The PDK used here is ASAP7 with modified .lib files: the timing, capacitance and power values were changed, while the .lef, .gds and wire RC files are unchanged. All results below are for the modified .lib, and differ from what the original PDK gives.

## config.mk

```make
export PLATFORM = asap7
export DESIGN_NAME = mult_job_sequencer_flat
export DESIGN_NICKNAME = d
export VERILOG_FILES = /design/src/rtl/mult_job_sequencer_pkg.sv /design/src/rtl/mult_job_sequencer_if.sv /design/src/rtl/mult_job_sequencer_op_fifo.sv /design/src/rtl/mult_job_sequencer.sv /design/src/flat_wrapper.sv
export SDC_FILE = /design/constraint.sdc
export NUM_CORES = 1
export LEC_CHECK = 0
export ABC_AREA = 1
export ABC_CLOCK_PERIOD_IN_PS = 150
export BC_NLDM_LIB_FILES = /design/modified/asap7sc7p5t_AO_RVT_FF_nldm_211120.lib /design/modified/asap7sc7p5t_INVBUF_RVT_FF_nldm_220122.lib /design/modified/asap7sc7p5t_OA_RVT_FF_nldm_211120.lib /design/modified/asap7sc7p5t_SIMPLE_RVT_FF_nldm_211120.lib /design/modified/asap7sc7p5t_SEQ_RVT_FF_nldm_220123.lib
export BUFFER_PORTS_ARGS = -buffer_cell BUFx2_ASAP7_75t_R
export CELL_PAD_IN_SITES_DETAIL_PLACEMENT = 0
export CELL_PAD_IN_SITES_GLOBAL_PLACEMENT = 1
export CORE_UTILIZATION = 47
export CORNER = BC
export DETAILED_ROUTE_END_ITERATION = 12
export PLACE_DENSITY = 0.87
export SKIP_CTS_REPAIR_TIMING = 1
export SLEW_MARGIN = 20
export SYNTH_ARGS = -nofsm -noshare
export SYNTH_HDL_FRONTEND = slang
export SYNTH_SLANG_ARGS = --single-unit
```

## constraint.sdc

```tcl
# times in ps, capacitances in fF
create_clock -name clk -period 150 [get_ports clk]
set_input_delay 15 -clock clk [delete_from_list [all_inputs] [get_ports clk]]
set_output_delay 15 -clock clk [all_outputs]
set_load 3 [all_outputs]
```

## src/rtl/mult_job_sequencer_pkg.sv

```systemverilog
// Shared types and default sizing for the multiplier job sequencer.
package mult_seq_pkg;

   localparam int unsigned W_DEF           = 4;
   localparam int unsigned TAG_W_DEF       = 4;
   localparam int unsigned PROD_W_DEF      = 2 * W_DEF + 1;
   localparam int unsigned DEPTH_DEF       = 2;
   localparam int unsigned MUL_LATENCY_DEF = 10;

   typedef enum logic [2:0] {
      ST_IDLE,
      ST_CLR,
      ST_START,
      ST_WAIT,
      ST_DONE
   } state_e;

endpackage

```

## src/rtl/mult_job_sequencer_if.sv

```systemverilog
// Operand-in and result-out handshakes of the job sequencer.
interface mult_job_sequencer_if
   import mult_seq_pkg::*;
#(
   parameter int unsigned W     = W_DEF,
   parameter int unsigned TAG_W = TAG_W_DEF
) ();

   logic             in_valid;
   logic             in_ready;
   logic [W-1:0]     in_a;
   logic [W-1:0]     in_b;
   logic             res_valid;
   logic             res_ready;
   logic [2*W:0]     res_product;
   logic [TAG_W-1:0] res_tag;

   modport master (
      output in_valid, in_a, in_b, res_ready,
      input  in_ready, res_valid, res_product, res_tag
   );

   modport slave (
      input  in_valid, in_a, in_b, res_ready,
      output in_ready, res_valid, res_product, res_tag
   );

endinterface

```

## src/rtl/mult_job_sequencer_op_fifo.sv

```systemverilog
// Small synchronous FIFO holding {tag, a, b} jobs; full/empty flags are registered.
module op_fifo #(
   parameter int unsigned DATA_W = 12,
   parameter int unsigned DEPTH  = 2
) (
   input  logic              clk,
   input  logic              rst,
   input  logic              push,
   input  logic              pop,
   input  logic [DATA_W-1:0] wr_data,
   output logic [DATA_W-1:0] rd_data,
   output logic              wr_ready,
   output logic              rd_valid,
   output logic              rd_valid_nxt_c
);

   localparam int unsigned AW    = $clog2(DEPTH);
   localparam int unsigned CNT_W = AW + 1;

   logic [DATA_W-1:0] mem_q [DEPTH];
   logic [DATA_W-1:0] mem_d [DEPTH];
   logic [AW-1:0]     wr_ptr_q, wr_ptr_d;
   logic [AW-1:0]     rd_ptr_q, rd_ptr_d;
   logic [CNT_W-1:0]  count_q, count_d;
   logic              wr_ready_q, wr_ready_d;
   logic              rd_valid_q, rd_valid_d;
   logic              do_push, do_pop;

   // Next-state for storage, pointers, occupancy and flags.
   always_comb begin
      mem_d    = mem_q;
      wr_ptr_d = wr_ptr_q;
      rd_ptr_d = rd_ptr_q;
      do_push  = push && wr_ready_q;
      do_pop   = pop && rd_valid_q;
      if (do_push) begin
         mem_d[wr_ptr_q] = wr_data;
         wr_ptr_d        = wr_ptr_q + AW'(1);
      end
      if (do_pop) begin
         rd_ptr_d = rd_ptr_q + AW'(1);
      end
      count_d    = count_q + CNT_W'(do_push) - CNT_W'(do_pop);
      wr_ready_d = (count_d != CNT_W'(DEPTH));
      rd_valid_d = (count_d != '0);
   end

   // FIFO state registers.
   always_ff @(posedge clk or negedge rst) begin
      if (!rst) begin
         for (int i = 0; i < int'(DEPTH); i++) mem_q[i] <= '0;
         wr_ptr_q   <= '0;
         rd_ptr_q   <= '0;
         count_q    <= '0;
         wr_ready_q <= 1'b1;
         rd_valid_q <= 1'b0;
      end else begin
         mem_q      <= mem_d;
         wr_ptr_q   <= wr_ptr_d;
         rd_ptr_q   <= rd_ptr_d;
         count_q    <= count_d;
         wr_ready_q <= wr_ready_d;
         rd_valid_q <= rd_valid_d;
      end
   end

   assign rd_data        = mem_q[rd_ptr_q];
   assign wr_ready       = wr_ready_q;
   assign rd_valid       = rd_valid_q;
   assign rd_valid_nxt_c = rd_valid_d;

endmodule

```

## src/rtl/mult_job_sequencer.sv

```systemverilog
// Drives the sequential multiplier's rst/start pins per queued job and returns tagged products.
module mult_job_sequencer
   import mult_seq_pkg::*;
#(
   parameter int unsigned W           = W_DEF,
   parameter int unsigned DEPTH       = DEPTH_DEF,
   parameter int unsigned MUL_LATENCY = MUL_LATENCY_DEF,
   parameter int unsigned TAG_W       = TAG_W_DEF
) (
   input  logic                clk,
   input  logic                rst,
   mult_job_sequencer_if.slave bus,
   output logic                mul_rst,
   output logic                mul_start,
   output logic [W-1:0]        mul_multiplier,
   output logic [W-1:0]        mul_multiplicand,
   input  logic [2*W:0]        mul_product,
   output logic                busy
);

   localparam int unsigned PROD_W = 2 * W + 1;
   localparam int unsigned DATA_W = TAG_W + 2 * W;
   localparam int unsigned CNT_W  = (MUL_LATENCY > 1) ? $clog2(MUL_LATENCY) : 1;

   state_e              state_q, state_d;
   logic [CNT_W-1:0]    cnt_q, cnt_d;
   logic [TAG_W-1:0]    tag_cnt_q, tag_cnt_d;
   logic [TAG_W-1:0]    job_tag_q, job_tag_d;
   logic [W-1:0]        op_a_q, op_a_d;
   logic [W-1:0]        op_b_q, op_b_d;
   logic                res_valid_q, res_valid_d;
   logic [PROD_W-1:0]   res_product_q, res_product_d;
   logic [TAG_W-1:0]    res_tag_q, res_tag_d;
   logic                mul_rst_q, mul_rst_d;
   logic                mul_start_q, mul_start_d;
   logic                busy_q, busy_d;

   logic [DATA_W-1:0]   fifo_wr_data;
   logic [DATA_W-1:0]   fifo_rd_data;
   logic                fifo_ready;
   logic                fifo_valid;
   logic                fifo_valid_nxt;
   logic                fifo_pop;
   logic                accept;

   assign fifo_wr_data = {tag_cnt_q, bus.in_a, bus.in_b};
   assign accept       = bus.in_valid && fifo_ready;

   op_fifo #(
      .DATA_W (DATA_W),
      .DEPTH  (DEPTH)
   ) u_op_fifo (
      .clk            (clk),
      .rst            (rst),
      .push           (bus.in_valid),
      .pop            (fifo_pop),
      .wr_data        (fifo_wr_data),
      .rd_data        (fifo_rd_data),
      .wr_ready       (fifo_ready),
      .rd_valid       (fifo_valid),
      .rd_valid_nxt_c (fifo_valid_nxt)
   );

   // Job FSM, latency counter, tag counter and registered output decode.
   always_comb begin
      state_d       = state_q;
      cnt_d         = cnt_q;
      tag_cnt_d     = tag_cnt_q;
      job_tag_d     = job_tag_q;
      op_a_d        = op_a_q;
      op_b_d        = op_b_q;
      res_product_d = res_product_q;
      res_tag_d     = res_tag_q;
      fifo_pop      = 1'b0;

      if (accept) tag_cnt_d = tag_cnt_q + TAG_W'(1);

      case (state_q)
         ST_IDLE: begin
            if (fifo_valid) begin
               fifo_pop  = 1'b1;
               job_tag_d = fifo_rd_data[DATA_W-1 -: TAG_W];
               op_a_d    = fifo_rd_data[2*W-1 -: W];
               op_b_d    = fifo_rd_data[W-1:0];
               state_d   = ST_CLR;
            end
         end
         ST_CLR: state_d = ST_START;
         ST_START: begin
            cnt_d   = CNT_W'(MUL_LATENCY - 1);
            state_d = ST_WAIT;
         end
         ST_WAIT: begin
            if (cnt_q == '0) begin
               res_product_d = mul_product;
               res_tag_d     = job_tag_q;
               state_d       = ST_DONE;
            end else begin
               cnt_d = cnt_q - CNT_W'(1);
            end
         end
         ST_DONE: begin
            if (bus.res_ready) state_d = ST_IDLE;
         end
         default: state_d = ST_IDLE;
      endcase

      res_valid_d = (state_d == ST_DONE);
      mul_rst_d   = (state_d == ST_CLR);
      mul_start_d = (state_d == ST_START);
      busy_d      = (state_d != ST_IDLE) || fifo_valid_nxt;
   end

   // Sequencer state and output registers.
   always_ff @(posedge clk or negedge rst) begin
      if (!rst) begin
         state_q       <= ST_IDLE;
         cnt_q         <= '0;
         tag_cnt_q     <= '0;
         job_tag_q     <= '0;
         op_a_q        <= '0;
         op_b_q        <= '0;
         res_valid_q   <= 1'b0;
         res_product_q <= '0;
         res_tag_q     <= '0;
         mul_rst_q     <= 1'b0;
         mul_start_q   <= 1'b0;
         busy_q        <= 1'b0;
      end else begin
         state_q       <= state_d;
         cnt_q         <= cnt_d;
         tag_cnt_q     <= tag_cnt_d;
         job_tag_q     <= job_tag_d;
         op_a_q        <= op_a_d;
         op_b_q        <= op_b_d;
         res_valid_q   <= res_valid_d;
         res_product_q <= res_product_d;
         res_tag_q     <= res_tag_d;
         mul_rst_q     <= mul_rst_d;
         mul_start_q   <= mul_start_d;
         busy_q        <= busy_d;
      end
   end

   assign bus.in_ready     = fifo_ready;
   assign bus.res_valid    = res_valid_q;
   assign bus.res_product  = res_product_q;
   assign bus.res_tag      = res_tag_q;
   assign mul_rst          = mul_rst_q;
   assign mul_start        = mul_start_q;
   assign mul_multiplier   = op_a_q;
   assign mul_multiplicand = op_b_q;
   assign busy             = busy_q;

endmodule

```

## src/flat_wrapper.sv

```systemverilog
// flat-port wrapper written by rule: the top's interface ports become plain ports
module mult_job_sequencer_flat import mult_seq_pkg::*;
#(
   parameter int unsigned W           = W_DEF,
   parameter int unsigned DEPTH       = DEPTH_DEF,
   parameter int unsigned MUL_LATENCY = MUL_LATENCY_DEF,
   parameter int unsigned TAG_W       = TAG_W_DEF
)
  (clk, rst, mul_rst, mul_start, mul_multiplier, mul_multiplicand, mul_product, busy, bus_in_valid, bus_in_a, bus_in_b, bus_res_ready, bus_in_ready, bus_res_valid, bus_res_product, bus_res_tag);
  mult_job_sequencer_if #(.W(W), .TAG_W(TAG_W)) bus_i ();
  input  logic clk;
  input  logic rst;
  output logic mul_rst;
  output logic mul_start;
  output logic [W-1:0] mul_multiplier;
  output logic [W-1:0] mul_multiplicand;
  input  logic [2*W:0] mul_product;
  output logic busy;
  input wire logic [$bits(bus_i.in_valid)-1:0] bus_in_valid;
  input wire logic [$bits(bus_i.in_a)-1:0] bus_in_a;
  input wire logic [$bits(bus_i.in_b)-1:0] bus_in_b;
  input wire logic [$bits(bus_i.res_ready)-1:0] bus_res_ready;
  output wire logic [$bits(bus_i.in_ready)-1:0] bus_in_ready;
  output wire logic [$bits(bus_i.res_valid)-1:0] bus_res_valid;
  output wire logic [$bits(bus_i.res_product)-1:0] bus_res_product;
  output wire logic [$bits(bus_i.res_tag)-1:0] bus_res_tag;
  assign bus_i.in_valid = bus_in_valid;
  assign bus_i.in_a = bus_in_a;
  assign bus_i.in_b = bus_in_b;
  assign bus_i.res_ready = bus_res_ready;
  assign bus_in_ready = bus_i.in_ready;
  assign bus_res_valid = bus_i.res_valid;
  assign bus_res_product = bus_i.res_product;
  assign bus_res_tag = bus_i.res_tag;
  mult_job_sequencer #(.W(W), .DEPTH(DEPTH), .MUL_LATENCY(MUL_LATENCY), .TAG_W(TAG_W)) u_core (.clk(clk), .rst(rst), .bus(bus_i), .mul_rst(mul_rst), .mul_start(mul_start), .mul_multiplier(mul_multiplier), .mul_multiplicand(mul_multiplicand), .mul_product(mul_product), .busy(busy));
endmodule
```

## asap7_excerpts/config.mk

```make
# Some lines of asap7/config.mk
# The design's config.mk overrides what is set with ?=.
export DONT_USE_CELLS          = *x1p*_ASAP7* *xp*_ASAP7*
export DONT_USE_CELLS          += SDF* ICG*
export IO_PLACER_H             ?= M4
export IO_PLACER_V             ?= M5
export MIN_ROUTING_LAYER       ?= M2
export MIN_CLK_ROUTING_LAYER   ?= M4
export MAX_ROUTING_LAYER       ?= M7
```

## asap7_excerpts/tech.lef

```lef
# Some lines of asap7/lef/asap7_tech_1x_201209.lef
LAYER M1
  TYPE ROUTING ;
  DIRECTION VERTICAL ;
  PITCH 0.036 ;
  WIDTH 0.018 ;
END M1
LAYER M2
  TYPE ROUTING ;
  DIRECTION HORIZONTAL ;
  WIDTH 0.018 ;
  PITCH 0.045 0.036 ;
END M2
LAYER M3
  TYPE ROUTING ;
  DIRECTION VERTICAL ;
  PITCH 0.036 ;
  WIDTH 0.018 ;
END M3
LAYER M4
  TYPE ROUTING ;
  DIRECTION HORIZONTAL ;
  PITCH 0.048 ;
  WIDTH 0.024 ;
END M4
LAYER M5
  TYPE ROUTING ;
  DIRECTION VERTICAL ;
  PITCH 0.048 ;
  WIDTH 0.024 ;
END M5
LAYER M6
  TYPE ROUTING ;
  DIRECTION HORIZONTAL ;
  PITCH 0.064 ;
  WIDTH 0.032 ;
END M6
LAYER M7
  TYPE ROUTING ;
  DIRECTION VERTICAL ;
  PITCH 0.064 ;
  WIDTH 0.032 ;
  TYPE ROUTING ;
  DIRECTION VERTICAL ;
END M7
# Some lines of asap7/lef/asap7sc7p5t_28_R_1x_220121a.lef
SITE asap7sc7p5t
  CLASS CORE ;
  SIZE 0.054 BY 0.270 ;
END asap7sc7p5t
```

## asap7_excerpts/setRC.tcl

```tcl
# Some lines of asap7/setRC.tcl
# kohm/um and fF/um, for estimates until the routed wires are extracted.
set_layer_rc -layer M2 -resistance 4.62311E-02 -capacitance 1.84542E-01
set_layer_rc -layer M3 -resistance 3.63251E-02 -capacitance 1.53955E-01
set_layer_rc -layer M4 -resistance 2.03083E-02 -capacitance 1.89434E-01
set_layer_rc -layer M5 -resistance 1.93005E-02 -capacitance 1.71593E-01
set_layer_rc -layer M6 -resistance 1.18619E-02 -capacitance 1.76146E-01
set_layer_rc -layer M7 -resistance 1.25311E-02 -capacitance 1.47030E-01
set_wire_rc -signal -resistance 3.23151E-02 -capacitance 1.73323E-01
set_wire_rc -clock -resistance 5.13971E-02 -capacitance 1.44549E-01
```

## asap7_excerpts/modified/cells.lib

```liberty
/* modified .lib (not the original values) */
/* Excerpt of the modified library that the flow read. Cells: for some kinds of gate, the type with
   the most instances after synthesis of run 1. It also covers part of the worst setup path after
   synthesis of run 1. Delay tables are given for some arcs of that path, cut to the rows and
   columns near its slews and loads. The other tables are samples, cut to their first index points.
   All files have the units and conditions of the first. Other cells, attributes and tables are
   omitted. */
/* /design/modified/asap7sc7p5t_AO_RVT_FF_nldm_211120.lib (modified) */
library (asap7sc7p5t_AO_RVT_FF_nldm_211120) {
  delay_model : table_lookup;
  capacitive_load_unit (1,ff);
  leakage_power_unit : "1pW";
  time_unit : "1ps";
  voltage_unit : "1V";
  input_threshold_pct_fall : 50;
  input_threshold_pct_rise : 50;
  nom_voltage : 0.77;
  output_threshold_pct_fall : 50;
  output_threshold_pct_rise : 50;
  slew_lower_threshold_pct_fall : 10;
  slew_lower_threshold_pct_rise : 10;
  slew_upper_threshold_pct_fall : 90;
  slew_upper_threshold_pct_rise : 90;
  lu_table_template (delay_template_7x7_x1) {
    variable_1 : input_net_transition;
    variable_2 : total_output_net_capacitance;
  }
  power_lut_template (power_template_7x7_x1) {
    variable_1 : input_transition_time;
    variable_2 : total_output_net_capacitance;
  }
  cell (AO21x1_ASAP7_75t_R) {
    area : 0.08748;
    leakage_power () {
      value : 93.4972;
    }
    pin (Y) {
      direction : output;
      function : "(A1 * A2) + (B)";
      timing () {
        related_pin : "A1";
        timing_sense : positive_unate;
        timing_type : combinational;
        cell_rise (delay_template_7x7_x1) {
          index_1 ("5, 10");
          index_2 ("0.72, 1.44, 2.88");
          values ( \
            "12.3055, 14.5756, 18.6417", \
            "13.1817, 15.4555, 19.5162" \
          );
        }
      }
      internal_power () {
        related_pin : "B";
        when : "(!A1 * !A2)";
        rise_power (power_template_7x7_x1) {
          index_1 ("5, 10, 20");
          index_2 ("0.72, 1.44, 2.88");
          values ( \
            "0.219231, 0.229544, 0.238489", \
            "0.208704, 0.217191, 0.226449", \
            "0.202541, 0.210234, 0.220011" \
          );
        }
      }
    }
    pin (A1) {
      direction : input;
      capacitance : 0.551807;
    }
    pin (A2) {
      direction : input;
      capacitance : 0.564414;
    }
    pin (B) {
      direction : input;
      capacitance : 0.564672;
    }
  }
}
/* /design/modified/asap7sc7p5t_INVBUF_RVT_FF_nldm_220122.lib (modified) */
library (asap7sc7p5t_INVBUF_RVT_FF_nldm_211120) {
  lu_table_template (delay_template_7x7_x1) {
    variable_1 : input_net_transition;
    variable_2 : total_output_net_capacitance;
  }
  cell (BUFx3_ASAP7_75t_R) {
    area : 0.08748;
    leakage_power () {
      value : 270.063;
    }
    pin (Y) {
      direction : output;
      function : "A";
      timing () {
        related_pin : "A";
        timing_sense : positive_unate;
        timing_type : combinational;
        cell_rise (delay_template_7x7_x1) {
          index_1 ("5, 10");
          index_2 ("1.44, 2.88");
          values ( \
            "15.1948, 17.3846", \
            "17.1974, 19.3587" \
          );
        }
      }
    }
    pin (A) {
      direction : input;
      capacitance : 0.686578;
    }
  }
  cell (INVx1_ASAP7_75t_R) {
    area : 0.04374;
    leakage_power () {
      value : 59.3615;
    }
    pin (Y) {
      direction : output;
      function : "!A";
    }
    pin (A) {
      direction : input;
      capacitance : 0.813622;
    }
  }
  cell (INVx4_ASAP7_75t_R) {
    area : 0.08748;
    pin (Y) {
      direction : output;
      function : "!A";
      timing () {
        related_pin : "A";
        timing_sense : negative_unate;
        timing_type : combinational;
        cell_rise (delay_template_7x7_x1) {
          index_1 ("20, 40, 80");
          index_2 ("2.88, 5.76");
          values ( \
            "9.45488, 12.8359", \
            "12.5297, 16.9963", \
            "16.7936, 22.8938" \
          );
        }
      }
    }
    pin (A) {
      direction : input;
      capacitance : 3.08603;
    }
  }
}
/* /design/modified/asap7sc7p5t_OA_RVT_FF_nldm_211120.lib (modified) */
library (asap7sc7p5t_OA_RVT_FF_nldm_211120) {
  lu_table_template (delay_template_7x7_x1) {
    variable_1 : input_net_transition;
    variable_2 : total_output_net_capacitance;
  }
  cell (OA21x2_ASAP7_75t_R) {
    area : 0.10206;
    leakage_power () {
      value : 239.154;
    }
    pin (Y) {
      direction : output;
      function : "(A1 * B) + (A2 * B)";
      timing () {
        related_pin : "A1";
        timing_sense : positive_unate;
        timing_type : combinational;
        cell_rise (delay_template_7x7_x1) {
          index_1 ("5, 10");
          index_2 ("1.44, 2.88, 5.76");
          values ( \
            "21.1453, 24.5666, 30.427", \
            "23.1212, 26.5433, 32.3991" \
          );
        }
      }
    }
    pin (A1) {
      direction : input;
      capacitance : 0.599806;
    }
    pin (A2) {
      direction : input;
      capacitance : 0.629035;
    }
    pin (B) {
      direction : input;
      capacitance : 0.617231;
    }
  }
}
/* /design/modified/asap7sc7p5t_SIMPLE_RVT_FF_nldm_211120.lib (modified) */
library (asap7sc7p5t_SIMPLE_RVT_FF_nldm_250407) {
  lu_table_template (delay_template_7x7) {
    variable_1 : input_net_transition;
    variable_2 : total_output_net_capacitance;
  }
  power_lut_template (power_template_7x7) {
    variable_1 : input_transition_time;
    variable_2 : total_output_net_capacitance;
  }
  cell (AND3x1_ASAP7_75t_R) {
    area : 0.08748;
    cell_leakage_power : 68.9961;
    leakage_power () {
      value : 68.9961;
    }
    pin (Y) {
      direction : output;
      function : "(A * B * C)";
      timing () {
        related_pin : "A";
        timing_sense : positive_unate;
        timing_type : combinational;
        cell_rise (delay_template_7x7) {
          index_1 ("5, 10, 20");
          index_2 ("0.72, 1.44, 2.88");
          values ( \
            "13.7896, 16.0307, 19.8577", \
            "14.8889, 17.1176, 20.9386", \
            "17.0681, 19.3085, 23.1415" \
          );
        }
      }
    }
    pin (A) {
      direction : input;
      capacitance : 0.54879;
    }
    pin (B) {
      direction : input;
      capacitance : 0.514455;
    }
    pin (C) {
      direction : input;
      capacitance : 0.54215;
    }
  }
  cell (NAND2x1_ASAP7_75t_R) {
    area : 0.08748;
    cell_leakage_power : 116.106;
    leakage_power () {
      value : 116.106;
    }
    pin (Y) {
      direction : output;
      function : "(!A) + (!B)";
      timing () {
        related_pin : "B";
        timing_sense : negative_unate;
        timing_type : combinational;
        cell_rise (delay_template_7x7) {
          index_1 ("10, 20");
          index_2 ("0.72, 1.44, 2.88");
          values ( \
            "6.39917, 8.13144, 11.39", \
            "8.23788, 10.5288, 14.1571" \
          );
        }
        cell_fall (delay_template_7x7) {
          index_1 ("5, 10, 20, 40, 80");
          index_2 ("0.72, 1.44, 2.88");
          values ( \
            "4.16529, 5.4199, 7.84477", \
            "5.09597, 6.59842, 9.07445", \
            "6.17171, 8.16611, 11.3355", \
            "7.39136, 10.0679, 14.2602", \
            "8.60377, 12.0615, 17.6845" \
          );
        }
      }
    }
    pin (A) {
      direction : input;
      capacitance : 1.03582;
    }
    pin (B) {
      direction : input;
      capacitance : 1.03733;
    }
  }
  cell (NAND2x2_ASAP7_75t_R) {
    area : 0.1458;
    pin (Y) {
      direction : output;
      function : "(!A) + (!B)";
      timing () {
        related_pin : "A";
        timing_sense : negative_unate;
        timing_type : combinational;
        cell_rise (delay_template_7x7) {
          index_1 ("10, 20");
          index_2 ("2.88, 5.76, 11.52");
          values ( \
            "9.33037, 12.5623, 18.8959", \
            "12.017, 15.3889, 21.7423" \
          );
        }
      }
    }
    pin (A) {
      direction : input;
      capacitance : 2.01513;
    }
    pin (B) {
      direction : input;
      capacitance : 2.13289;
    }
  }
  cell (NAND3x1_ASAP7_75t_R) {
    area : 0.16038;
    pin (Y) {
      direction : output;
      function : "(!A) + (!B) + (!C)";
      timing () {
        related_pin : "A";
        timing_sense : negative_unate;
        timing_type : combinational;
        cell_rise (delay_template_7x7) {
          index_1 ("10, 20");
          index_2 ("1.44, 2.88, 5.76");
          values ( \
            "8.88413, 12.2321, 18.6851", \
            "11.3709, 14.9316, 21.4013" \
          );
        }
      }
    }
    pin (A) {
      direction : input;
      capacitance : 1.36385;
    }
    pin (B) {
      direction : input;
      capacitance : 1.32668;
    }
    pin (C) {
      direction : input;
      capacitance : 1.28007;
    }
  }
  cell (NOR2x1_ASAP7_75t_R) {
    area : 0.08748;
    cell_leakage_power : 67.4332;
    leakage_power () {
      value : 67.4332;
    }
    pin (Y) {
      direction : output;
      function : "(!A * !B)";
      internal_power () {
        related_pin : "B";
        rise_power (power_template_7x7) {
          index_1 ("5, 10, 20");
          index_2 ("0.72, 1.44, 2.88");
          values ( \
            "0.629399, 0.643945, 0.655643", \
            "0.613227, 0.62529, 0.641186", \
            "0.61037, 0.61649, 0.626628" \
          );
        }
      }
    }
    pin (A) {
      direction : input;
      capacitance : 0.99139;
    }
    pin (B) {
      direction : input;
      capacitance : 1.00481;
    }
  }
  cell (NOR2x2_ASAP7_75t_R) {
    area : 0.1458;
    pin (Y) {
      direction : output;
      function : "(!A * !B)";
      timing () {
        related_pin : "B";
        timing_sense : negative_unate;
        timing_type : combinational;
        cell_fall (delay_template_7x7) {
          index_1 ("10, 20, 40");
          index_2 ("2.88, 5.76");
          values ( \
            "8.72739, 12.0762", \
            "10.9754, 14.9595", \
            "13.9176, 19.1263" \
          );
        }
      }
    }
    pin (A) {
      direction : input;
      capacitance : 1.91856;
    }
    pin (B) {
      direction : input;
      capacitance : 2.02619;
    }
  }
  cell (OR3x1_ASAP7_75t_R) {
    area : 0.08748;
    cell_leakage_power : 84.4558;
    leakage_power () {
      value : 84.4558;
    }
    pin (Y) {
      direction : output;
      function : "(A) + (B) + (C)";
      timing () {
        related_pin : "A";
        timing_sense : positive_unate;
        timing_type : combinational;
        cell_rise (delay_template_7x7) {
          index_1 ("5, 10");
          index_2 ("0.72, 1.44, 2.88");
          values ( \
            "10.2851, 12.4281, 16.4448", \
            "11.734, 13.8797, 17.9041" \
          );
        }
      }
    }
    pin (A) {
      direction : input;
      capacitance : 0.705991;
    }
    pin (B) {
      direction : input;
      capacitance : 0.662242;
    }
    pin (C) {
      direction : input;
      capacitance : 0.697969;
    }
  }
  cell (TIEHIx1_ASAP7_75t_R) {
    area : 0.04374;
    cell_leakage_power : 1.30592;
    leakage_power () {
      value : 1.30592;
    }
    pin (H) {
      direction : output;
      function : "1";
    }
  }
  cell (XOR2x2_ASAP7_75t_R) {
    area : 0.16038;
    cell_leakage_power : 195.573;
    leakage_power () {
      value : 195.573;
    }
    pin (Y) {
      direction : output;
      function : "(A * !B) + (!A * B)";
      timing () {
        related_pin : "A";
        timing_sense : non_unate;
        timing_type : combinational;
        cell_rise (delay_template_7x7) {
          index_1 ("5, 10");
          index_2 ("1.44, 2.88, 5.76");
          values ( \
            "22.5321, 25.0538, 29.3465", \
            "23.9633, 26.4891, 30.781" \
          );
        }
      }
    }
    pin (A) {
      direction : input;
      capacitance : 0.866369;
    }
    pin (B) {
      direction : input;
      capacitance : 0.941114;
    }
  }
}
/* /design/modified/asap7sc7p5t_SEQ_RVT_FF_nldm_220123.lib (modified) */
library (asap7sc7p5t_SEQ_RVT_FF_nldm_220123) {
  lu_table_template (delay_template_7x7) {
    variable_1 : input_net_transition;
    variable_2 : total_output_net_capacitance;
  }
  power_lut_template (passive_power_template_7x1) {
    variable_1 : input_transition_time;
  }
  cell (DFFASRHQNx1_ASAP7_75t_R) {
    area : 0.37908;
    leakage_power () {
      value : 329.861;
    }
    pin (QN) {
      direction : output;
      function : "IQN";
      timing () {
        related_pin : "CLK";
        timing_sense : non_unate;
        timing_type : rising_edge;
        cell_fall (delay_template_7x7) {
          index_1 ("5, 10");
          index_2 ("2.88, 5.76");
          values ( \
            "33.1972, 40.0368", \
            "34.2891, 41.1267" \
          );
        }
      }
    }
    pin (CLK) {
      direction : input;
      capacitance : 0.62894;
      internal_power () {
        when : "(!D * !RESETN * !SETN * !QN)";
        rise_power (passive_power_template_7x1) {
          index_1 ("5, 10, 20");
          values ( \
            "0.52851, 0.520863, 0.513456" \
          );
        }
      }
    }
    pin (D) {
      direction : input;
      capacitance : 0.779286;
    }
    pin (RESETN) {
      direction : input;
      capacitance : 1.00364;
    }
    pin (SETN) {
      direction : input;
      capacitance : 1.45558;
    }
    ff (IQN,IQNN) {
      clear : "!SETN";
      clocked_on : "CLK";
      next_state : "!D";
      preset : "!RESETN";
    }
  }
}
```

(results with the modified .lib)
; The excerpt's cells in the synthesized netlist of run 1
[synth_cell_usage]
columns = lib_cell, count, total_area_um2
row1 = DFFASRHQNx1, 69, 26.157
row2 = AO21x1, 54, 4.724
row3 = INVx1, 47, 2.056
row4 = NOR2x1, 36, 3.149
row5 = NAND2x1, 33, 2.887
row6 = AND3x1, 19, 1.662
row7 = OA21x2, 10, 1.021
row8 = NAND2x2, 9, 1.312
row9 = XOR2x2, 8, 1.283
row10 = BUFx3, 8, 0.700
row11 = NAND3x1, 6, 0.962
row12 = NOR2x2, 3, 0.437
row13 = INVx4, 2, 0.175
row14 = OR3x1, 2, 0.175
row15 = TIEHIx1, 1, 0.044
row16 = other types (13), 16, 1.852
row17 = total, 323, 48.595

; Cell delays on the worst setup path before layout of run 1
; OpenSTA, ideal clock, no wires.
[synth_path_start]
path_type = register to register
launch_clock_arrival_ps = 0.0
[synth_arcs]
columns = lib_cell, arc, edges, in_slew_ps, fanout, load_fF, cell_delay_ps, t_out_ps
row1 = DFFASRHQNx1, CLK -> QN, rise -> fall, 0.0, 4, 5.75, 38.9, 38.9
row2 = INVx4, A -> Y, fall -> rise, 28.7, 3, 5.73, 14.6, 53.5
row3 = NOR2x2, B -> Y, rise -> fall, 17.8, 2, 3.50, 11.3, 64.8
row4 = NAND3x1, A -> Y, fall -> rise, 14.6, 4, 5.18, 18.6, 83.5
row5 = NAND2x1, B -> Y, rise -> fall, 33.5, 1, 1.04, 8.1, 91.5
row6 = NAND2x1, B -> Y, fall -> rise, 10.7, 1, 1.04, 7.3, 98.8
row7 = NAND2x1, B -> Y, rise -> fall, 10.1, 1, 1.95, 7.5, 106.3
row8 = NAND2x2, A -> Y, fall -> rise, 10.2, 3, 5.48, 12.3, 118.7
row9 = INVx4, A -> Y, rise -> fall, 17.9, 2, 2.91, 7.7, 126.4
row10 = NAND2x2, B -> Y, fall -> rise, 9.0, 1, 0.78, 5.4, 131.8
[synth_capture]
arrival_time_ps = 131.8
required_ps = 139.5
path_slack_ps = 7.6

(results with the modified .lib)
==> results.cfg, run 1 <==
[worst_setup_path]
max_stage_delay_ps = 45
crit_type = flip-flop to primary output
start_kind = flip-flop
r2r_cells = 6
crit_arrival_ps = 143
worstReg2RegEnd = u_core.mul_multiplier[2]
startpoint = u_core.bus.res_valid
endpoint_kind = primary output
crit_path_cell_trace = INVx4 -> BUFx6f
worstPathRequired_ps = 135
critical_path.endpoint = bus_res_valid
slowest_stage = DFFASRHQNx1
r2r_start = u_core.bus.res_valid
critPathMaxFanout = 4
rrSetupSlack_ps = -6

[floorplanning]
design.portCount = 47
dieArea_um2 = 148.1
initial_utilization_pct = 48.17
core_um2 = 100.9
die_h_um = 12.17
die_w_um = 12.17
num_rows = 37

[detailed_routing]
drt_wl_total_um = 877
m4WireLength_um = 54
drc = 0
wl_per_cell_um = 1.469
route.m3.wl_um = 450
dr.pass1.iters = 2
wirelength_m2_um = 328
vias = 3377
vias_per_cell = 5.657
ant_nets = 0
drtIter0Drc = 62

[sta]
rsz0062_at_grt = true
tightestPinTransition_ps = 106.9
drv_slew = 0
setup_slack_ps = -7.614
maxSlewHeadroom_pct = 66.61
fmax_ghz = 6.345
finalCritPeriodShare_pct = 105.1
fin_skew_ps = 5.977
period_needed_ps = 157.6
setup_tns_ps = -58.77
setup_viol = 15
final_hold_viol_count = 0
worst_hold_slack_ps = 6.112

[clock_tree]
cts_buffer_depth = 2
clk_latency_ps = 65
cts_buffers = 9
cts_tree = built
clk_pin_slew_ps = 42
numClockSinks = 69
h-tree-depth = 3
cts_root_buf = BUFx2

[cells_and_area]
final_nets = 539
drive_gt1_share_pct = 38.81
synthToLayoutAreaGrowth_pct = 36.09
n_fill_cell = 544
multi_input_area_um2 = 18.98
layout_common_cells = 79 x BUFx2, 69 x DFFASRHQNx1, 69 x TIEHIx1
diodes = 0
final_common_cell = BUFx2
regArea_um2 = 26.16
fin_area_um2 = 66.13

[power_and_ir_drop]
p_leak_nw = 57.49
peakVddDrop_uv = 22550
powerDensity_nw_per_um2 = 73340

[global_routing]
grt_start_max_net_pins = 43
grt_pass1_vias = 2918
overflow = 0
grt_pass1_wl_um = 1307
grtUsageTotal_pct = 6.798

[synth]
ys_ff_latch = 69
synthArstFlopShare_pct = 100.0
netlist_area_um2 = 48.60
synth_cell_type_count = 28
synth_top_area_share_pct = 53.83
ys_warn_count = 1
synthTopCellsByArea = DFFASRHQNx1 54%, AO21x1 9.7%, NOR2x1 6.5%
synthCells = 323
synth.avg_cell_area_um2 = 0.1504
synth_flop_cell = DFFASRHQNx1
yosysSeqAreaShare_pct = 53.83
yosysTopAreaCell = DFFASRHQNx1

[run_status]
violations = setup timing
status = complete, but fails checks

[placed_design]
portBuffers = 46
globalplace.congestion = 0.5298
pre_cts_ws_ps = 3.116
place_hpwl_um = 572.1
placed_area_um2 = 57.07

[worst_hold_path]
worstHoldPathType = input port to flip-flop

[run]
max-cap-violations = 0
==> per-stage QoR <==
stage	total power, mW	std cells	utilization (%)
finish	4.850	597	65.56
global route	4.993	597	65.56
CTS	4.537	528	58.06
detailed placement	4.079	512	56.57
global placement	4.055	512	56.57
floorplan	3.816	391	-
==> state kept, by name, indices dropped and copies added (netlist names), 2 cells and up <==
| register | cells |
|---|---|
| u_core.mul_multiplicand | 4 |
| u_core.tag_cnt_q | 4 |
| u_core.job_tag_q | 4 |
| u_core.bus.res_tag | 4 |
| u_core.state_q | 2 |
| u_core.mul_multiplier | 4 |
| u_core.u_op_fifo.count_q | 2 |
| u_core.bus.res_product | 9 |
| u_core.u_op_fifo.mem_q | 24 |
| u_core.cnt_q | 4 |
==> worst min path at each step <==
stage,to,depth (start not counted),startpoint,slack (ps)
floorplan,u_core.u_op_fifo.wr_ready,0,rst,-3
global placement,u_core.u_op_fifo.mem_q[11],1,u_core.u_op_fifo.mem_q[11],31
detailed placement,u_core.u_op_fifo.mem_q[11],1,u_core.u_op_fifo.mem_q[11],32
CTS,u_core.bus.res_product[2],3,mul_product[2],-30
global route,u_core.bus.res_product[5],5,mul_product[5],1
finish,u_core.bus.res_product[5],5,mul_product[5],6
==> cell usage after synthesis, types with 2 or more instances <==
| cell type | n |
|---|---|
| AND3x1 | 19 |
| AO21x1 | 54 |
| AOI21x1 | 2 |
| BUFx2 | 3 |
| BUFx3 | 8 |
| DFFASRHQNx1 | 69 |
| INVx1 | 47 |
| INVx4 | 2 |
| NAND2x1 | 33 |
| NAND2x2 | 9 |
| NAND3x1 | 6 |
| NOR2x1 | 36 |
| NOR2x2 | 3 |
| OA21x2 | 10 |
| OR3x1 | 2 |
| XOR2x2 | 8 |
==> power breakdown <==
group	internal [mW]	switching, mW	leakage, nW
Sequential	1.81	0.243	13.8
Combinational	1.31	1.01	41.4
Clock	0.177	0.304	2.23
Total	3.29	1.56	57.5
==> worst max-delay path, delay by kind of cell (launching register included) <==
| family | cells | cell delay [ps] |
|---|---|---|
| DFF | 1 | 45 |
| buffers and inverters | 2 | 32 |
==> per-layer routing <==
| layer | vias up | GRT usage (%) | part of all wire [%] |
|---|---|---|---|
| M1 | 1324 | - | - |
| M2 | 1861 | 14.97 | 37 |
| M3 | 145 | 13.46 | 51 |
| M4 | 47 | 1.631 | 6.2 |
| M5 | 0 | 3.566 | 4.9 |
| M6 | 0 | 0 | 0 |
| M7 | - | 0 | 0 |
==> cell type report <==
cell class | instances | area share [%]
clock buffers | 11 | 1.698
clock inverters | 5 | 0.5732
inverters | 52 | 4.056
multi-input cells | 188 | 28.70
flip-flops and latches | 69 | 39.55
well taps | 74 | 3.263
tie cells | 69 | 4.563
repair buffers | 129 | 17.59
==> cells by family after synthesis <==
logic type / Yosys count / synth area share (%)
AND/OR/NAND/NOR: 111 / 22.38
flip-flops: 69 / 53.83
AO/OA/AOI/OAI: 67 / 12.54
buffers and inverters: 66 / 8.191
XOR/XNOR: 9 / 2.970
other: 1 / 0.09001
No activity file was read; power rests on OpenSTA's default activity.
==> inputs of run 2 (changes only) <==
--- a/config.mk
+++ b/config.mk
@@ -11,6 +11,7 @@
 export BUFFER_PORTS_ARGS = -buffer_cell BUFx2_ASAP7_75t_R
 export CELL_PAD_IN_SITES_DETAIL_PLACEMENT = 0
 export CELL_PAD_IN_SITES_GLOBAL_PLACEMENT = 1
+export CORE_ASPECT_RATIO = 1.5
 export CORE_UTILIZATION = 47
 export CORNER = BC
 export DETAILED_ROUTE_END_ITERATION = 12
(results with the modified .lib)
==> run 2 against run 1 <==
The flow still finishes with violations (setup timing). Largest power group unchanged. Worst setup slack gained 0.76 ps. Critical path depth is the same. Clock power about the same. Non-clock buffer count down 18. Critical endpoint unchanged.
==> results.cfg, run 2 (synthesis results as in run 1) <==
[floorplanning]
design.portCount = 47
num_rows = 45
initial_utilization_pct = 48.41
die_h_um = 14.45
core_um2 = 100.4
die_w_um = 10.30
dieArea_um2 = 148.9

[global_routing]
grt_pass1_wl_um = 1345
overflow = 0
grt_start_max_net_pins = 29
grtUsageTotal_pct = 6.939
grt_pass1_vias = 2953

[clock_tree]
clk_pin_slew_ps = 24
cts_tree = built
h-tree-depth = 3
cts_buffers = 9
numClockSinks = 69
clk_latency_ps = 63
cts_root_buf = BUFx4
cts_buffer_depth = 2

[worst_setup_path]
crit_path_cell_trace = INVx4 -> BUFx6f
r2r_cells = 6
crit_arrival_ps = 142
slowest_stage = DFFASRHQNx1
crit_type = flip-flop to primary output
max_stage_delay_ps = 44
worstPathRequired_ps = 135
endpoint_kind = primary output
critPathMaxFanout = 4
start_kind = flip-flop

[detailed_routing]
vias_per_cell = 5.418
dr.pass1.iters = 3
ant_nets = 0
drt_wl_total_um = 855
vias = 3229
drc = 0
wl_per_cell_um = 1.435
drtIter0Drc = 115

[cells_and_area]
drive_gt1_share_pct = 33.40
synthToLayoutAreaGrowth_pct = 31.95
largest_reg_flops = 24
final_nets = 522
layout_common_cells = 83 x BUFx2, 69 x DFFASRHQNx1, 69 x TIEHIx1
final_common_cell = BUFx2
top_register = u_core.u_op_fifo.mem_q
diodes = 0
fin_util_pct = 63.88
n_fill_cell = 546

[sta]
final_hold_viol_count = 0
setup_viol = 1
tightestPinTransition_ps = 61.00
drv_slew = 0
maxSlewHeadroom_pct = 80.94
period_needed_ps = 156.9
fmax_ghz = 6.375
rsz0062_at_grt = true
setup_slack_ps = -6.855
finalCritPeriodShare_pct = 104.6
fin_skew_ps = 3.978

[run]
max-cap-violations = 0

[placed_design]
portBuffers = 46
pre_cts_ws_ps = 3.298
place_hpwl_um = 581.8
globalplace.congestion = 0.5184

[worst_hold_path]
worstHoldPathType = input port to async pin

[power_and_ir_drop]
powerDensity_nw_per_um2 = 72810
finalPower_mw = 4.669
peakVddDrop_uv = 13230
p_leak_nw = 52.29

[run_status]
violations = setup timing
status = complete, but fails checks
-- run 2: cell types whose count changed in the layout (fill, tap and decap cells not counted), sizes merged --
cell   delta
NAND2     +1
INV       -1
BUF      -17
-- run 2: routing by layer --
layer | share of wire, % | routed length (um) | vias up | global-route usage (%)
M3 | 54 | 462 | 164 | 14.03
M4 | 7.5 | 64 | 33 | 1.865
M6 | 0 | 0 | 0 | 0
M2 | 35 | 298 | 1741 | 15.07
M1 | - | - | 1291 | -
M7 | 0 | 0 | - | 0
M5 | 3.4 | 29 | 0 | 3.068
-- run 2: cell type report --
class / instances / area (um^2) / share of cell area [%]
sequential: 69 / 26.16 / 40.79
tie: 69 / 3.018 / 4.707
timing repair buffer: 111 / 9.317 / 14.53
clock buffer: 12 / 1.312 / 2.046
tap: 90 / 2.624 / 4.093
inverter: 52 / 2.479 / 3.865
multi-input combinational: 189 / 18.95 / 29.56
clock inverter: 4 / 0.2624 / 0.4093
-- run 2: per-stage QoR --
stage                     cell area (um^2)  TNS (ps)  cells  hold slack [ps]
after CTS                            59.34    -11.51    544           -27.74
after floorplan                      51.57         0    391           -3.312
final                                64.12    -6.855    596            3.652
after detailed placement             57.77         0    528            31.20
after global routing                 64.12    -66.77    596            3.170
after global placement               57.77         0    528            30.53
-- run 2: worst max-delay path, delay by kind of cell, from the launching register on --
kind,cells,cell delay [ps]
DFF,1,44
buffers and inverters,2,33
-- run 2: path summary, 6_finish.rpt --
| path | from | to | slack, ps |
|---|---|---|---|
| min reg2reg | u_core.u_op_fifo.mem_q[11] | u_core.u_op_fifo.mem_q[11] | 32 |
| min in group clk | bus_in_valid | u_core.tag_cnt_q[0] | 6 |
| max in group asynchronous | rst | u_core.u_op_fifo.wr_ready | 108 |
| max | u_core.bus.res_valid | bus_res_valid | -7 |
| max reg2reg | u_core.bus.res_valid | u_core.busy | 0.6 |
| min | rst | u_core.job_tag_q[2] | 4 |
-- run 2: where the power goes --
group / switching [mW] / internal (mW) / total [mW] / leakage, nW
logic: 0.992 / 1.17 / 2.16 / 36.0
clock network: 0.280 / 0.200 / 0.480 / 2.41
registers: 0.223 / 1.80 / 2.03 / 13.8
==> inputs of run 3 (changes only) <==
--- a/config.mk
+++ b/config.mk
@@ -16,6 +16,7 @@
 export CORNER = BC
 export DETAILED_ROUTE_END_ITERATION = 12
 export PLACE_DENSITY = 0.87
+export RECOVER_POWER = 50
 export SKIP_CTS_REPAIR_TIMING = 1
 export SLEW_MARGIN = 20
 export SYNTH_ARGS = -nofsm -noshare
(results with the modified .lib)
==> run 3 against run 2 <==
Cell area shrank 0.25%. Utilization decreased by 0.16 points. Clock skew is essentially flat. Sequential share of layout area increased by 0.10 points. Clock power hardly changed. Count of clock-buffer cells in the layout did not move. Via count increased by 0.12%. Sequential power about the same. Die area is the same. The run still ends with setup timing unresolved. Routed wire length unchanged. Flip-flop and latch count did not move. Maximum frequency is essentially flat.
==> results.cfg, run 3 (synthesis results as in run 1) <==
[run_status]
status = complete, but fails checks
violations = setup timing

[floorplanning]
dieArea_um2 = 148.9
num_rows = 45
core_um2 = 100.4
design.portCount = 47
initial_utilization_pct = 48.41
die_w_um = 10.30
die_h_um = 14.45

[cells_and_area]
top_register = u_core.u_op_fifo.mem_q
instances_no_fill = 596
fin_area_um2 = 63.96
largest_reg_flops = 24
layout_common_cells = 86 x BUFx2, 69 x DFFASRHQNx1, 69 x TIEHIx1
fin_util_pct = 63.72
final_nets = 522
synthToLayoutAreaGrowth_pct = 31.62
diodes = 0
final_common_cell = BUFx2
drive_gt1_share_pct = 33.40

[sta]
tightestPinTransition_ps = 138.2
rsz0062_at_grt = true
setup_slack_ps = -6.855
fin_skew_ps = 3.978
setup_tns_ps = -6.855
worst_hold_slack_ps = 6.368
fmax_ghz = 6.375
maxSlewHeadroom_pct = 56.81
finalCritPeriodShare_pct = 104.6
drv_slew = 0
final_hold_viol_count = 0
period_needed_ps = 156.9
setup_viol = 1

[detailed_routing]
drc = 0
vias_per_cell = 5.424
ant_nets = 0
wirelength_m2_um = 300
drtIter0Drc = 115
vias = 3233
drt_wl_total_um = 855
m4WireLength_um = 63
wl_per_cell_um = 1.435
dr.pass1.iters = 3
route.m3.wl_um = 462

[clock_tree]
h-tree-depth = 3
clk_pin_slew_ps = 24
cts_buffers = 9
cts_tree = built
cts_root_buf = BUFx4
cts_buffer_depth = 2
numClockSinks = 69
clk_latency_ps = 63

[worst_setup_path]
start_kind = flip-flop
worstPathRequired_ps = 135
path_buf_inv = 2
max_stage_delay_ps = 44
crit_path_cell_trace = INVx4 -> BUFx6f
crit_arrival_ps = 142
critPathMaxFanout = 4
crit_family = flip-flops
crit_type = flip-flop to primary output
endpoint_kind = primary output
slowest_stage = DFFASRHQNx1

[placed_design]
place_hpwl_um = 581.8
globalplace.congestion = 0.5184
portBuffers = 46
pre_cts_ws_ps = 3.298
placed_area_um2 = 57.77
dp_cells = 528

[power_and_ir_drop]
peakVddDrop_uv = 13230
powerDensity_nw_per_um2 = 72970
finalPower_mw = 4.668
p_leak_nw = 51.88

[global_routing]
grtUsageTotal_pct = 6.939
grt_start_max_net_pins = 29
grt_pass1_wl_um = 1345
overflow = 0
grt_pass1_vias = 2953

[worst_hold_path]
worstHoldPathType = input port to flip-flop

[run]
max-cap-violations = 0
[run 3: tightest hold or removal path: stages]
cell	delay, ps
BUFx2	14
NAND2x2	11
BUFx6f	21
XOR2x2	18
[run 3: final cells by class]
class | count | area [um^2]
timing repair buffer | 111 | 9.156
tap | 90 | 2.624
sequential | 69 | 26.16
clock inverter | 4 | 0.2624
inverter | 52 | 2.479
tie | 69 | 3.018
fill | 548 | 36.42
clock buffer | 12 | 1.312
multi-input combinational | 189 | 18.95
[run 3: worst paths after layout]
kind / to / startpoint / cells past startpoint / slack (ps)
max: bus_res_valid / u_core.bus.res_valid / 2 / -7
min: u_core.tag_cnt_q[0] / bus_in_valid / 4 / 6
max reg2reg: u_core.busy / u_core.bus.res_valid / 6 / 0.6
min reg2reg: u_core.u_op_fifo.mem_q[11] / u_core.u_op_fifo.mem_q[11] / 1 / 32
max in group asynchronous: u_core.mul_rst / rst / 3 / 94
min in group asynchronous: u_core.bus.res_tag[0] / rst / 3 / 8
[run 3: power by group]
part | switching [mW] | total, mW | internal, mW | leakage, nW
Combinational | 0.992 | 2.16 | 1.17 | 35.6
Sequential | 0.223 | 2.03 | 1.81 | 13.8
Clock | 0.280 | 0.480 | 0.200 | 2.41
[run 3: layer usage]
metal	part of all wire [%]	up-vias	global-route usage, %
M3	54	162	14.03
M4	7.4	33	1.865
M5	3.4	0	3.068
M2	35	1747	15.07
M6	0	0	0
M7	0	-	0
M1	-	1291	-
